## src/rtl/uart16550_pkg.sv

```systemverilog
// Shared FCR field indices, trigger-code encoding and character-length helper
// for the 16550 FIFO control slice.
package uart16550_pkg;

  localparam int unsigned FCR_ENA     = 0;
  localparam int unsigned FCR_RXRST   = 1;
  localparam int unsigned FCR_TXRST   = 2;
  localparam int unsigned FCR_DMA     = 3;
  localparam int unsigned FCR_TRG_LO  = 6;
  localparam int unsigned FCR_TRG_HI  = 7;

  localparam int unsigned CHAR_BITS_W = 4;
  localparam int unsigned TMO_CNT_W   = 10;

  typedef enum logic [1:0] {
    TRG_1 = 2'd0,
    TRG_Q = 2'd1,
    TRG_H = 2'd2,
    TRG_F = 2'd3
  } trg_code_e;

  // start + (5+wls) data + parity + stop; 1.5 stop bits are rounded up to 2
  function automatic logic [CHAR_BITS_W-1:0] char_bits(input logic [1:0] wls,
                                                        input logic       stb,
                                                        input logic       pen);
    return CHAR_BITS_W'(7) + CHAR_BITS_W'(wls) + CHAR_BITS_W'(pen) + CHAR_BITS_W'(stb);
  endfunction

endpackage

```

## src/rtl/uart16550_fifo_ctrl_rx_timeout.sv

```systemverilog
// RX character-timeout timer: counts 16x baud ticks of RX-FIFO inactivity and
// flags a timeout after four character times.
module uart16550_fifo_ctrl_rx_timeout
  import uart16550_pkg::*;
(
  input  logic                   clk_i,
  input  logic                   rst_i,
  input  logic                   bclk_ena_i,
  input  logic                   clr_i,
  input  logic [CHAR_BITS_W-1:0] char_bits_i,
  output logic                   timeout_o
);

  logic [TMO_CNT_W-1:0] thr;
  logic [TMO_CNT_W-1:0] cnt_q, cnt_d;
  logic                 tmo_q, tmo_d;

  // 4 characters x 16 ticks per bit
  assign thr = TMO_CNT_W'(char_bits_i) << 6;

  always_comb begin
    cnt_d = cnt_q;
    tmo_d = tmo_q;
    if (clr_i) begin
      cnt_d = '0;
      tmo_d = 1'b0;
    end else begin
      if (bclk_ena_i && (cnt_q < thr)) begin
        cnt_d = cnt_q + TMO_CNT_W'(1);
      end
      if (cnt_q >= thr) begin
        tmo_d = 1'b1;
      end
    end
  end

  always_ff @(posedge clk_i) begin
    if (rst_i) begin
      cnt_q <= '0;
      tmo_q <= 1'b0;
    end else begin
      cnt_q <= cnt_d;
      tmo_q <= tmo_d;
    end
  end

  assign timeout_o = tmo_q;

endmodule

```

## src/rtl/uart16550_fifo_ctrl.sv

```systemverilog
// 16550 FIFO control: FCR decode, self-clearing FIFO resets, trigger level,
// RX timeout and optional DMA ready outputs (enabled by UART16550_DMA_EN).
module uart16550_fifo_ctrl
  import uart16550_pkg::*;
#(
  parameter  int unsigned FIFO_DEPTH = 16,
  localparam int unsigned TW         = $clog2(FIFO_DEPTH)
) (
  input  logic          clk_i,
  input  logic          rst_i,
  input  logic          fcr_we_i,
  input  logic [7:0]    fcr_d_i,
  input  logic [1:0]    lcr_wls_i,
  input  logic          lcr_stb_i,
  input  logic          lcr_pen_i,
  input  logic          bclk_ena_i,
  input  logic          rx_push_i,
  input  logic          rx_pop_i,
  input  logic          rx_empty_i,
  input  logic          rx_trigger_i,
  input  logic          tx_empty_i,
  input  logic          tx_full_i,
  output logic          fifo_ena_o,
  output logic          rx_fifo_rst_o,
  output logic          tx_fifo_rst_o,
  output logic [TW-1:0] rx_trigger_lvl_o,
  output logic          dma_mode_o,
  output logic          rx_timeout_o,
  output logic          rxrdy_o,
  output logic          txrdy_o
);

  function automatic logic [TW-1:0] trg_level(input trg_code_e code);
    case (code)
      TRG_Q:   return TW'(FIFO_DEPTH / 4);
      TRG_H:   return TW'(FIFO_DEPTH / 2);
      TRG_F:   return TW'(FIFO_DEPTH - 2);
      default: return TW'(1);
    endcase
  endfunction

  logic          fifo_ena_q, fifo_ena_d;
  logic          dma_q, dma_d;
  logic [TW-1:0] lvl_q, lvl_d;
  logic          rx_rst_q, rx_rst_d;
  logic          tx_rst_q, tx_rst_d;
  logic          ena_chg;
  logic          tmo_clr;
  logic          unused_fcr;

  assign ena_chg    = fcr_d_i[FCR_ENA] ^ fifo_ena_q;
  assign unused_fcr = ^fcr_d_i[5:4];

  // FCR decode; reset bits only ever produce a one-cycle pulse
  always_comb begin
    fifo_ena_d = fifo_ena_q;
    dma_d      = dma_q;
    lvl_d      = lvl_q;
    rx_rst_d   = 1'b0;
    tx_rst_d   = 1'b0;
    if (fcr_we_i) begin
      fifo_ena_d = fcr_d_i[FCR_ENA];
      dma_d      = fcr_d_i[FCR_DMA];
      lvl_d      = trg_level(trg_code_e'(fcr_d_i[FCR_TRG_HI:FCR_TRG_LO]));
      rx_rst_d   = fcr_d_i[FCR_RXRST] | ena_chg;
      tx_rst_d   = fcr_d_i[FCR_TXRST] | ena_chg;
    end
  end

  always_ff @(posedge clk_i) begin
    if (rst_i) begin
      fifo_ena_q <= 1'b0;
      dma_q      <= 1'b0;
      lvl_q      <= TW'(1);
      rx_rst_q   <= 1'b1;
      tx_rst_q   <= 1'b1;
    end else begin
      fifo_ena_q <= fifo_ena_d;
      dma_q      <= dma_d;
      lvl_q      <= lvl_d;
      rx_rst_q   <= rx_rst_d;
      tx_rst_q   <= tx_rst_d;
    end
  end

  assign fifo_ena_o       = fifo_ena_q;
  assign dma_mode_o       = dma_q;
  assign rx_trigger_lvl_o = lvl_q;
  assign rx_fifo_rst_o    = rx_rst_q;
  assign tx_fifo_rst_o    = tx_rst_q;

  assign tmo_clr = rx_push_i | rx_pop_i | rx_rst_q | rx_empty_i | ~fifo_ena_q;

  uart16550_fifo_ctrl_rx_timeout u_rx_timeout (
    .clk_i       (clk_i),
    .rst_i       (rst_i),
    .bclk_ena_i  (bclk_ena_i),
    .clr_i       (tmo_clr),
    .char_bits_i (char_bits(lcr_wls_i, lcr_stb_i, lcr_pen_i)),
    .timeout_o   (rx_timeout_o)
  );

`ifdef UART16550_DMA_EN
  logic rxrdy_q, rxrdy_d;
  logic txrdy_q, txrdy_d;
  logic dma_mode1;

  assign dma_mode1 = dma_q & fifo_ena_q;

  // mode 0 mirrors FIFO flags; mode 1 is set/clear with clear winning
  always_comb begin
    rxrdy_d = rxrdy_q;
    txrdy_d = txrdy_q;
    if (!dma_mode1) begin
      rxrdy_d = ~rx_empty_i;
      txrdy_d = tx_empty_i;
    end else begin
      if (rx_empty_i) begin
        rxrdy_d = 1'b0;
      end else if (rx_trigger_i || rx_timeout_o) begin
        rxrdy_d = 1'b1;
      end
      if (tx_full_i) begin
        txrdy_d = 1'b0;
      end else if (tx_empty_i) begin
        txrdy_d = 1'b1;
      end
    end
  end

  always_ff @(posedge clk_i) begin
    if (rst_i) begin
      rxrdy_q <= 1'b0;
      txrdy_q <= 1'b0;
    end else begin
      rxrdy_q <= rxrdy_d;
      txrdy_q <= txrdy_d;
    end
  end

  assign rxrdy_o = rxrdy_q;
  assign txrdy_o = txrdy_q;
`else
  logic unused_dma_in;
  assign unused_dma_in = rx_trigger_i ^ tx_empty_i ^ tx_full_i;
  assign rxrdy_o       = 1'b0;
  assign txrdy_o       = 1'b0;
`endif

endmodule
```

## config.mk

```make
export PLATFORM = asap7
export DESIGN_NAME = uart16550_fifo_ctrl
export DESIGN_NICKNAME = d
export VERILOG_FILES = /design/src/rtl/uart16550_pkg.sv /design/src/rtl/uart16550_fifo_ctrl_rx_timeout.sv /design/src/rtl/uart16550_fifo_ctrl.sv
export SDC_FILE = /design/constraint.sdc
export NUM_CORES = 1
export LEC_CHECK = 0
export ABC_AREA = 0
export BUFFER_PORTS_ARGS = -buffer_cell BUFx2_ASAP7_75t_R
export CAP_MARGIN = 25
export CORE_ASPECT_RATIO = 0.7
export CORE_MARGIN = 1
export CORE_UTILIZATION = 45
export CORNER = TC
export DETAILED_ROUTE_END_ITERATION = 7
export GPL_ROUTABILITY_DRIVEN = 0
export PLACE_DENSITY = 0.71
export RECOVER_POWER = 25
export SLEW_MARGIN = 40
export SYNTH_ARGS = -nofsm -noshare
export SYNTH_HDL_FRONTEND = slang
export SYNTH_SLANG_ARGS = --single-unit
```

## constraint.sdc

```tcl
# times in ps, capacitances in fF
create_clock -name clk_i -period 237 [get_ports clk_i]
set_clock_uncertainty 5 [all_clocks]
set_input_delay 35.55 -clock clk_i [delete_from_list [all_inputs] [get_ports clk_i]]
set_output_delay 35.55 -clock clk_i [all_outputs]
set_load 2 [all_outputs]
```

# == Word-level counts from Yosys, hierarchy flattened ==
# Index checks and enable logic that the tools add are counted.
# totals
output_inout_bits,11
wordCells,29
in_bits,22
regBits,19
# classes
eq_ne,3
n_addsub,4
bitwise_logic,8
mux,3
magnitude_cmp,2
reduce_logical,2
# op_table
operator,count
$pmux W4 S3,1
$add A10 B1 Y10 const B,1
$ge A10 B10 Y1,1
$lt A10 B10 Y1,1
$add A4 B1 Y4,2
$or A1 B1 Y1,6
$add A3 B2 Y4 const A,1
$eq A2 B2 Y1 const B,2
$eq A2 B1 Y1 const B,1
$mux W1,2
$reduce_or A2 Y1,1
$logic_and A1 B1 Y1,1
$not A1 Y1,1
$xor A1 B1 Y1,1

# == Depth between registers and ports, before layout ==
# Gate-level depths: netlist (run 1).
# depth
depth_word,5
mapped_depth,6

# == Cells and area by module ==
# A second synthesis (run 1) with hierarchy kept.
# unflattened
hier_cells,113
area_unflattened_um2,14.551
# by_module_without_submodules
module,area_per_inst_um2,cells_per_inst,instances
uart16550_fifo_ctrl_rx_timeout,8.398,62,1
uart16550_fifo_ctrl,6.153,51,1

# == Worst setup path before layout (run 1) ==
# No wires, ideal clock.
# synth_timing
path_type,reg-to-reg
from,reg u_rx_timeout.cnt_q[6]
to,reg u_rx_timeout.cnt_q[8]
setup_slack_ps,-22.5
synth_period_minus_slack_ps,259.5
t_arrival_ps,234.3
n_path_buf,1
stages_incl_launch_ff,7
t_required_ps,211.8
cell_sequence,DFFHQNx1 OA211x2 OA21x2 OR3x1 BUFx6f NAND3x2 AND3x2
# synth_between
elab_chain_len,2
# synth_rtl
item,line,text
from (decl),uart16550_fifo_ctrl_rx_timeout.sv:15,"logic [TMO_CNT_W-1:0] cnt_q, cnt_d;"
from (signal assigned),uart16550_fifo_ctrl_rx_timeout.sv:42,cnt_q <= cnt_d;
$lt A10 B10 Y1,uart16550_fifo_ctrl_rx_timeout.sv:28,if (bclk_ena_i && (cnt_q < thr)) begin
$logic_and A1 B1 Y1,uart16550_fifo_ctrl_rx_timeout.sv:28,
# Parallel ways exist; a longest one is shown, timed or not.
# A chain may end at the register's enable or synchronous reset.

# == Worst setup path in the final report (run 1) ==
# Ends and elaborated chain as after synthesis.

==> results of run 1 <==
## cells by family (layout without fill, tap and decap cells)
group | after synthesis | in the layout | synth area share
AOI/OAI and AO/OA | 31 | 31 | 0.235
DFF | 19 | 19 | 0.393
and+or+nand+nor | 36 | 36 | 0.252
buffers and inverters | 28 | 66 | 0.106
other | 1 | 2 | 0.00311
xor gates and xnor gates | 1 | 1 | 0.0114
## power groups by stage
stage                     Clock [uW]  Sequential [uW]  Combinational [uW]
final                           46.0             98.5                25.4
after global routing            49.9             98.6                26.7
after CTS                       47.0             98.5                25.5
after detailed placement           0              103                25.5
after global placement             0              103                25.0
after floorplan                    0              102                15.8
## cells in the final DEF (no fill, tap or decap)
cell type  count
AND2x2         1
AND3x1         5
AND3x2         2
AND3x4         1
AO21x1        11
AOI21x1        5
BUFx2         29
BUFx3         13
DFFHQNx1      19
INVx1         24
NAND2x1        9
NAND3x2        2
NOR2x1         4
OA211x2        8
OA21x2         6
OA31x2         1
OR2x2          2
OR3x1          4
OR3x2          1
OR4x1          4
OR5x1          1
TIELOx1        2
XNOR2x2        1
## worst max-delay path by stage
stage,end,slack (ps),from,cells past startpoint
4_1_cts,u_rx_timeout.cnt_q[8],-13,u_rx_timeout.cnt_q[6],5
3_3_place_gp,u_rx_timeout.cnt_q[2],-21,u_rx_timeout.cnt_q[6],5
5_1_grt,u_rx_timeout.cnt_q[2],-20,u_rx_timeout.cnt_q[6],5
6_report,u_rx_timeout.cnt_q[8],-13,u_rx_timeout.cnt_q[6],5
2_1_floorplan,u_rx_timeout.cnt_q[8],-15,u_rx_timeout.cnt_q[6],6
3_5_place_dp,u_rx_timeout.cnt_q[2],-23,u_rx_timeout.cnt_q[6],5
## worst max-delay path: cells and delay by family (launching register included)
family / cells / cell delay [ps]
flip-flops: 1 / 66
AND/OR/NAND/NOR: 3 / 96
AO/OA/AOI/OAI: 2 / 70
## what timing repair did
action | in CTS | in global routing
setup endpoints to repair | 11 | 11
pin swaps | 3 | 4
resized for setup | 1 | 1
setup buffers | 1 | 0
## state kept, by name, indices dropped and copies added (netlist names)
register                flops
tx_fifo_rst_o               1
fifo_ena_o                  1
rx_fifo_rst_o               1
rx_trigger_lvl_o            4
u_rx_timeout.timeout_o      1
dma_mode_o                  1
u_rx_timeout.cnt_q         10
## metrics by stage
stage	instance area (um^2)	hold WS, ps	util	total power, uW	setup TNS [ps]
3_5_place_dp	17.7	49.2	0.581	128	-130
4_1_cts	18.1	2.73	0.593	171	-76.2
3_3_place_gp	17.7	48.3	0.581	128	-111
5_1_grt	18.2	0.579	0.597	175	-137
2_1_floorplan	14.3	36.3	-	118	-81.1
6_report	18.2	3.32	0.597	170	-68.3
## per-layer routing
metal,part of all wire,track usage,vias to the layer above,wire [um]
M1,-,-,459,-
M2,0.41,0.110,541,101
M3,0.42,0.104,45,104
M4,0.10,0.0364,20,25
M5,0.057,0.0229,0,14
M6,0,0,0,0
M7,0,0,-,0
## area by class of cell
cell class / count / area, um^2 / area share
multi-input combinational: 68 / 7.28 / 0.400
timing repair buffer: 38 / 2.96 / 0.163
tap: 34 / 0.991 / 0.0545
inverter: 24 / 1.05 / 0.0577
clock buffer: 4 / 0.292 / 0.0160
sequential: 19 / 5.54 / 0.304
tie: 2 / 0.0875 / 0.00481
==> impl_metrics.env, run 1 <==
export IMPL_finalNonFillerCells=189
export IMPL_hold_depth=2
export IMPL_tightest_slew_ps=53.3
export IMPL_synth_top_area_frac=0.393
export IMPL_clkPwrFrac=0.271
export IMPL_drv_cap=0
export IMPL_report_final_hold_viol_count=0
export IMPL_design_die_area_um2=58.0
export IMPL_htreeDepth=1
export IMPL_synthTopCellsByCount="INVx1 (24), DFFHQNx1 (19), AO21x1 (11)"
export IMPL_clock_sinks=19
export IMPL_ys_top_cells_by_area="DFFHQNx1 (39%), INVx1 (7.5%), AO21x1 (6.8%)"
export IMPL_grt_pass1_wl_um=408
export IMPL_post_route_cells_drive_above_1_share=0.432
export IMPL_switchingPower_uw=42.4
export IMPL_fmax_ghz=4.00
export IMPL_num_vias=1065
export IMPL_cts_tree="done"
export IMPL_p_int_uw=127
export IMPL_grt_max_degree=11
export IMPL_min_to="rx_fifo_rst_o"
export IMPL_core_area_um2=30.5
export IMPL_area_delta_synth_final_pct=29.2
export IMPL_die_w_um=8.69
export IMPL_numCtsBuffers=3
export IMPL_path_clk_slew_ps=32
export IMPL_fill_cells=173
export IMPL_status="finished with violations"
export IMPL_r2r_cells=5
export IMPL_placedCellCount=184
export IMPL_clk_path_buf_depth=2
export IMPL_place_ws_ps=-23.0
export IMPL_slew_headroom=0.833
export IMPL_antenna_left=0
export IMPL_layout_nets=178
export IMPL_min_from="rst_i"
export IMPL_powerDensity_mw_per_mm2=9340
export IMPL_rows=17
export IMPL_yosysMostFrequentCell="INVx1"
export IMPL_seqPwrFrac=0.580
export IMPL_seq_area_frac_synth=0.393
export IMPL_p_leak_uw=0.0162
export IMPL_setup_ws_ps=-12.7
export IMPL_slowest_delay_ps=66
export IMPL_start_util=0.462
export IMPL_r2r_slack_ps=-13
export IMPL_period_share=1.05
export IMPL_cts_hold_buf=0
export IMPL_required_ps=267
export IMPL_violations="setup timing"
export IMPL_synth_area_per_cell_um2=0.121
export IMPL_synthCells=116
export IMPL_synth_flop_cell="DFFHQNx1"
export IMPL_viasPerCell=5.63
export IMPL_die_h_um=6.68
export IMPL_cts_root_buf="BUFx2"
export IMPL_path_max_fanout=7
export IMPL_port_buffers=25
export IMPL_crit_chain="OA211x2 -> OA21x2 -> OR3x2 -> NAND3x2 -> AND3x2"
export IMPL_wl_per_cell_um=1.30
export IMPL_cp_end_kind="flop"
export IMPL_min_period_ps=250
export IMPL_ys_ff_latch=19
export IMPL_clk_latency_ps=46
export IMPL_timing_rr_end="u_rx_timeout.cnt_q[8]"
export IMPL_grt_use_total=0.0555
export IMPL_vdd_ir_drop_worst_v=0.00275
export IMPL_maxSlewViolCount=0
export IMPL_grt_pass1_vias=1074
export IMPL_setup_viol=11
export IMPL_r2r_start="u_rx_timeout.cnt_q[6]"
export IMPL_dr_first_iter_drc_count=5
export IMPL_io_pins=33
export IMPL_dp_hpwl_um=206
export IMPL_synth_distinct_cells=22
export IMPL_yosys_warnings=1
export IMPL_timing_critical_path_from_type="flop"
export IMPL_slowest_stage="DFFHQNx1"
export IMPL_async_reset_ff_frac=0
export IMPL_num_antenna_cells=0
export IMPL_drt_total_wl_um=246
export IMPL_drc=0
export IMPL_hold_path_class="input pin to flop"
export IMPL_arrival_ps=280
export IMPL_overflow=0
export IMPL_netSwitchingFraction=0.250
export IMPL_rsz0062_at_grt="true"
export IMPL_path_class="flop to flop"
export IMPL_firstDrtPassIters=2
export IMPL_synth_largest_area_cell="DFFHQNx1"
export IMPL_combPwrFrac=0.149
export IMPL_synth_area_um2=14.1
(Power assumes the default switching activity.)
==> run 2, diff against run 1 <==
--- a/config.mk
+++ b/config.mk
@@ -10,11 +10,11 @@
 export CAP_MARGIN = 25
 export CORE_ASPECT_RATIO = 0.7
 export CORE_MARGIN = 1
-export CORE_UTILIZATION = 45
+export CORE_UTILIZATION = 40
 export CORNER = TC
 export DETAILED_ROUTE_END_ITERATION = 7
 export GPL_ROUTABILITY_DRIVEN = 0
-export PLACE_DENSITY = 0.71
+export PLACE_DENSITY = 0.65
 export RECOVER_POWER = 25
 export SLEW_MARGIN = 40
 export SYNTH_ARGS = -nofsm -noshare
==> impl_metrics.env, run 2 (synthesized netlist as in run 1, its figures left out) <==
export IMPL_core_area_um2=34.1
export IMPL_path_class="flop to flop"
export IMPL_layout_nets=179
export IMPL_die_w_um=9.09
export IMPL_drv_cap=0
export IMPL_netSwitchingFraction=0.236
export IMPL_io_pins=33
export IMPL_viasPerCell=5.60
export IMPL_htreeDepth=1
export IMPL_hold_depth=2
export IMPL_crit_chain="OA211x2 -> OA21x2 -> OR3x2 -> NAND3x2 -> AND3x2"
export IMPL_grt_pass1_wl_um=440
export IMPL_clk_latency_ps=46
export IMPL_largest_register_ffs=10
export IMPL_maxSlewViolCount=0
export IMPL_fmax_ghz=4.02
export IMPL_rows=18
export IMPL_setup_tns_final_ps=-74.9
export IMPL_slowest_delay_ps=66
export IMPL_dp_hpwl_um=200
export IMPL_r2r_slack_ps=-12
export IMPL_min_to="tx_fifo_rst_o"
export IMPL_path_clk_slew_ps=34
export IMPL_firstDrtPassIters=2
export IMPL_layout_common_cells="BUFx2 (29), INVx1 (24), DFFHQNx1 (19)"
export IMPL_drt_total_wl_um=245
export IMPL_arrival_ps=280
export IMPL_setup_ws_ps=-12.0
export IMPL_wl_per_cell_um=1.28
export IMPL_mostFrequentLayoutCell="BUFx2"
export IMPL_slew_headroom=0.839
export IMPL_slowest_stage="DFFHQNx1"
export IMPL_r2r_start="u_rx_timeout.cnt_q[6]"
export IMPL_area_delta_synth_final_pct=31.1
export IMPL_status="finished with violations"
export IMPL_overflow=0
export IMPL_fill_cells=177
export IMPL_whs_ps=7.80
export IMPL_p_leak_uw=0.0164
export IMPL_combPwrFrac=0.141
export IMPL_clkPwrFrac=0.327
export IMPL_p_int_uw=141
export IMPL_num_antenna_cells=0
export IMPL_start_util=0.413
export IMPL_numCtsBuffers=3
export IMPL_switchingPower_uw=43.6
export IMPL_powerDensity_mw_per_mm2=10000
export IMPL_r2r_cells=5
export IMPL_multi_input_area_um2=7.28
export IMPL_required_ps=268
export IMPL_timing_critical_path_from_type="flop"
export IMPL_grt_max_degree=12
export IMPL_cp_end_kind="flop"
export IMPL_antenna_left=0
export IMPL_rsz0062_at_grt="true"
export IMPL_dr_first_iter_drc_count=17
export IMPL_min_period_ps=249
export IMPL_die_h_um=6.96
export IMPL_ff_latch_area_um2=5.54
export IMPL_timing_rr_end="u_rx_timeout.cnt_q[8]"
export IMPL_hold_path_class="input pin to flop"
export IMPL_setup_viol=11
export IMPL_num_vias=1076
export IMPL_port_buffers=25
export IMPL_period_share=1.05
export IMPL_critical_path_top_delay_family="simple AND/OR/NAND/NOR gates"
export IMPL_violations="setup timing"
export IMPL_cts_root_buf="BUFx2"
export IMPL_vdd_ir_drop_worst_v=0.00313
export IMPL_cts_tree="done"
export IMPL_largest_register="u_rx_timeout.cnt_q"
export IMPL_final_util=0.541
export IMPL_grt_pass1_vias=1093
export IMPL_report_final_hold_viol_count=0
export IMPL_min_from="fcr_we_i"
export IMPL_post_route_cells_drive_above_1_share=0.436
export IMPL_seqPwrFrac=0.533
export IMPL_clock_sinks=19
export IMPL_drc=0
export IMPL_tightest_slew_ps=51.4
export IMPL_design_die_area_um2=63.3
export IMPL_path_max_fanout=7
export IMPL_critPathBufInv=0
export IMPL_clk_path_buf_depth=2
export IMPL_grt_use_total=0.0542
run 2: what timing repair did:
| action | CTS | global route |
|---|---|---|
| endpoints found under the setup margin | 11 | 11 |
| setup buffers | 0 | 1 |
| resized for setup | 2 | 0 |
| endpoints found under the hold margin | 0 | 2 |
| pin swaps | 2 | 8 |
| hold buffers | 0 | 1 |
run 2: layout make-up:
type,count,area share
Multi-Input combinational cell,68,0.394
Sequential cell,19,0.300
Timing Repair Buffer,39,0.164
Inverter,24,0.0569
Tap cell,36,0.0569
Clock buffer,4,0.0229
Tie cell,2,0.00474
run 2: worst max path at each step:
stage | endpoint | depth (start not counted) | startpoint | slack, ps
floorplan | u_rx_timeout.cnt_q[8] | 6 | u_rx_timeout.cnt_q[6] | -15
global placement | u_rx_timeout.cnt_q[2] | 5 | u_rx_timeout.cnt_q[6] | -22
detailed placement | u_rx_timeout.cnt_q[2] | 5 | u_rx_timeout.cnt_q[6] | -21
CTS | u_rx_timeout.cnt_q[2] | 5 | u_rx_timeout.cnt_q[7] | -12
global route | u_rx_timeout.cnt_q[8] | 5 | u_rx_timeout.cnt_q[6] | -19
finish | u_rx_timeout.cnt_q[8] | 5 | u_rx_timeout.cnt_q[6] | -12
run 2: metrics by stage:
step	setup slack (ps)	power [uW]	cells	area [um^2]
after global routing	-19.3	191	192	18.5
final	-12.0	185	192	18.5
after floorplan	-15.1	118	117	14.3
after global placement	-21.5	128	186	17.8
after CTS	-12.1	186	190	18.3
after detailed placement	-21.3	128	186	17.8
run 2: power by group through the flow:
stage / Combinational (uW) / Clock, uW / Sequential, uW
floorplan: 15.8 / 0 / 102
global placement: 25.0 / 0 / 103
detailed placement: 25.4 / 0 / 103
CTS: 25.5 / 61.9 / 98.6
global route: 27.4 / 64.8 / 98.7
finish: 26.0 / 60.5 / 98.5
run 2: per-layer routing:
metal / track usage / vias up / wire length (um)
M1: - / 460 / -
M2: 0.118 / 550 / 99
M3: 0.0941 / 51 / 105
M4: 0.0371 / 15 / 28
M5: 0.0199 / 0 / 11
M6: 0 / 0 / 0
M7: 0 / - / 0
==> run 3, diff against run 2 <==
--- a/config.mk
+++ b/config.mk
@@ -20,3 +20,4 @@
 export SYNTH_ARGS = -nofsm -noshare
 export SYNTH_HDL_FRONTEND = slang
 export SYNTH_SLANG_ARGS = --single-unit
+export TNS_END_PERCENT = 10
==> impl_metrics.env, run 3 (synthesized netlist as in run 1, its figures left out) <==
export IMPL_status="finished with violations"
export IMPL_violations="setup timing"
export IMPL_core_area_um2=34.1
export IMPL_report_final_hold_viol_count=0
export IMPL_wl_per_cell_um=1.25
export IMPL_clk_path_buf_depth=2
export IMPL_placedCellCount=186
export IMPL_tightest_slew_ps=52.6
export IMPL_wl_m2_um=99
export IMPL_drt_total_wl_um=238
export IMPL_layout_nets=177
export IMPL_whs_ps=1.64
export IMPL_cts_tree="done"
export IMPL_mostFrequentLayoutCell="BUFx2"
export IMPL_slowest_stage="DFFHQNx1"
export IMPL_drv_cap=0
export IMPL_ff_latch_area_um2=5.54
export IMPL_rows=18
export IMPL_die_h_um=6.96
export IMPL_slew_headroom=0.836
export IMPL_start_util=0.413
export IMPL_r2r_start="u_rx_timeout.cnt_q[6]"
export IMPL_crit_chain="OA211x2 -> OA21x2 -> OR3x2 -> NAND3x2 -> AND3x2"
export IMPL_post_route_cells_drive_above_1_share=0.429
export IMPL_dr_first_iter_drc_count=32
export IMPL_num_vias=1071
export IMPL_grt_use_total=0.0513
export IMPL_setup_ws_ps=-15.2
export IMPL_r2r_slack_ps=-15
export IMPL_slowest_delay_ps=67
export IMPL_largest_register_ffs=10
export IMPL_num_antenna_cells=0
export IMPL_path_class="flop to flop"
export IMPL_wl_m4_um=27
export IMPL_multi_input_area_um2=7.28
export IMPL_design_die_area_um2=63.3
export IMPL_io_pins=33
export IMPL_grt_pass1_vias=1052
export IMPL_antenna_left=0
export IMPL_maxSlewViolCount=0
export IMPL_p_leak_uw=0.0163
export IMPL_period_share=1.06
export IMPL_area_delta_synth_final_pct=29.9
export IMPL_hold_path_class="input pin to flop"
export IMPL_rsz0062_at_grt="true"
export IMPL_powerDensity_mw_per_mm2=10100
export IMPL_htreeDepth=1
export IMPL_path_max_fanout=7
export IMPL_grt_pass1_wl_um=416
export IMPL_setup_tns_final_ps=-70.7
export IMPL_min_period_ps=252
export IMPL_grt_max_degree=12
export IMPL_place_ws_ps=-22.0
export IMPL_die_w_um=9.09
export IMPL_timing_rr_end="u_rx_timeout.cnt_q[8]"
export IMPL_r2r_cells=5
export IMPL_required_ps=267
export IMPL_m3WireLength_um=95
export IMPL_overflow=0
export IMPL_dp_hpwl_um=201
export IMPL_fill_cells=175
export IMPL_cp_end_kind="flop"
export IMPL_largest_register="u_rx_timeout.cnt_q"
export IMPL_finalNonFillerCells=190
export IMPL_final_util=0.536
export IMPL_cts_root_buf="BUFx2"
export IMPL_arrival_ps=283
export IMPL_clk_latency_ps=46
export IMPL_layout_common_cells="BUFx2 (28), INVx1 (24), DFFHQNx1 (19)"
export IMPL_setup_viol=11
export IMPL_firstDrtPassIters=2
export IMPL_drc=0
export IMPL_cts_hold_buf=0
export IMPL_fmax_ghz=3.97
export IMPL_clock_sinks=19
export IMPL_endpoint="u_rx_timeout.cnt_q[8]"
export IMPL_startpoint="u_rx_timeout.cnt_q[6]"
export IMPL_viasPerCell=5.64
export IMPL_numCtsBuffers=3
export IMPL_path_clk_slew_ps=34
export IMPL_timing_critical_path_from_type="flop"
export IMPL_vdd_ir_drop_worst_v=0.00303
export IMPL_port_buffers=25
==> run 3: where the power goes <==
| part | switching (uW) | internal, uW | total [uW] |
|---|---|---|---|
| clock | 30.2 | 30.7 | 61.0 |
| sequential | 1.82 | 96.7 | 98.5 |
| combinational | 11.8 | 13.5 | 25.3 |
==> run 3: stage by stage <==
stage	area, um^2	power (uW)
after floorplan	14.3	118
after global placement	17.8	128
after detailed placement	17.8	128
after CTS	18.3	186
after global routing	18.3	189
final	18.3	185
==> run 3: cell type report <==
type,instances,share of cell area
tap,36,0.0574
timing repair buffer,37,0.157
multi-input combinational,68,0.398
inverter,24,0.0574
sequential,19,0.303
tie,2,0.00478
clock buffer,4,0.0231
==> run 3: how the worst min path moves through the flow <==
stage | start | end | slack (ps) | depth (start not counted)
global placement | u_rx_timeout.timeout_o | u_rx_timeout.timeout_o | 48 | 1
detailed placement | u_rx_timeout.timeout_o | u_rx_timeout.timeout_o | 49 | 1
CTS | rst_i | tx_fifo_rst_o | 0.7 | 2
global route | rst_i | tx_fifo_rst_o | 0.05 | 2
floorplan | rst_i | rx_fifo_rst_o | 36 | 1
finish | rst_i | tx_fifo_rst_o | 2 | 2
==> run 3: routing by layer <==
| metal | part of all wire | track usage |
|---|---|---|
| M7 | 0 | 0 |
| M6 | 0 | 0 |
| M5 | 0.067 | 0.0240 |
| M4 | 0.11 | 0.0283 |
| M3 | 0.40 | 0.0835 |
| M2 | 0.42 | 0.120 |
==> run 3: repair_timing <==
| item | 4_1_cts | 5_1_grt |
|---|---|---|
| endpoints found under the setup margin | 11 | 11 |
| pin swaps | 4 | 2 |
| setup buffers | 0 | 0 |
| cloned | 0 | 0 |
| resized for setup | 2 | 0 |
==> run 3: critical path, delay by kind of cell (launching register included) <==
family / cells / cell delay [ps]
DFF: 1 / 67
and+or+nand+nor: 3 / 97
AOI/OAI and AO/OA: 2 / 70
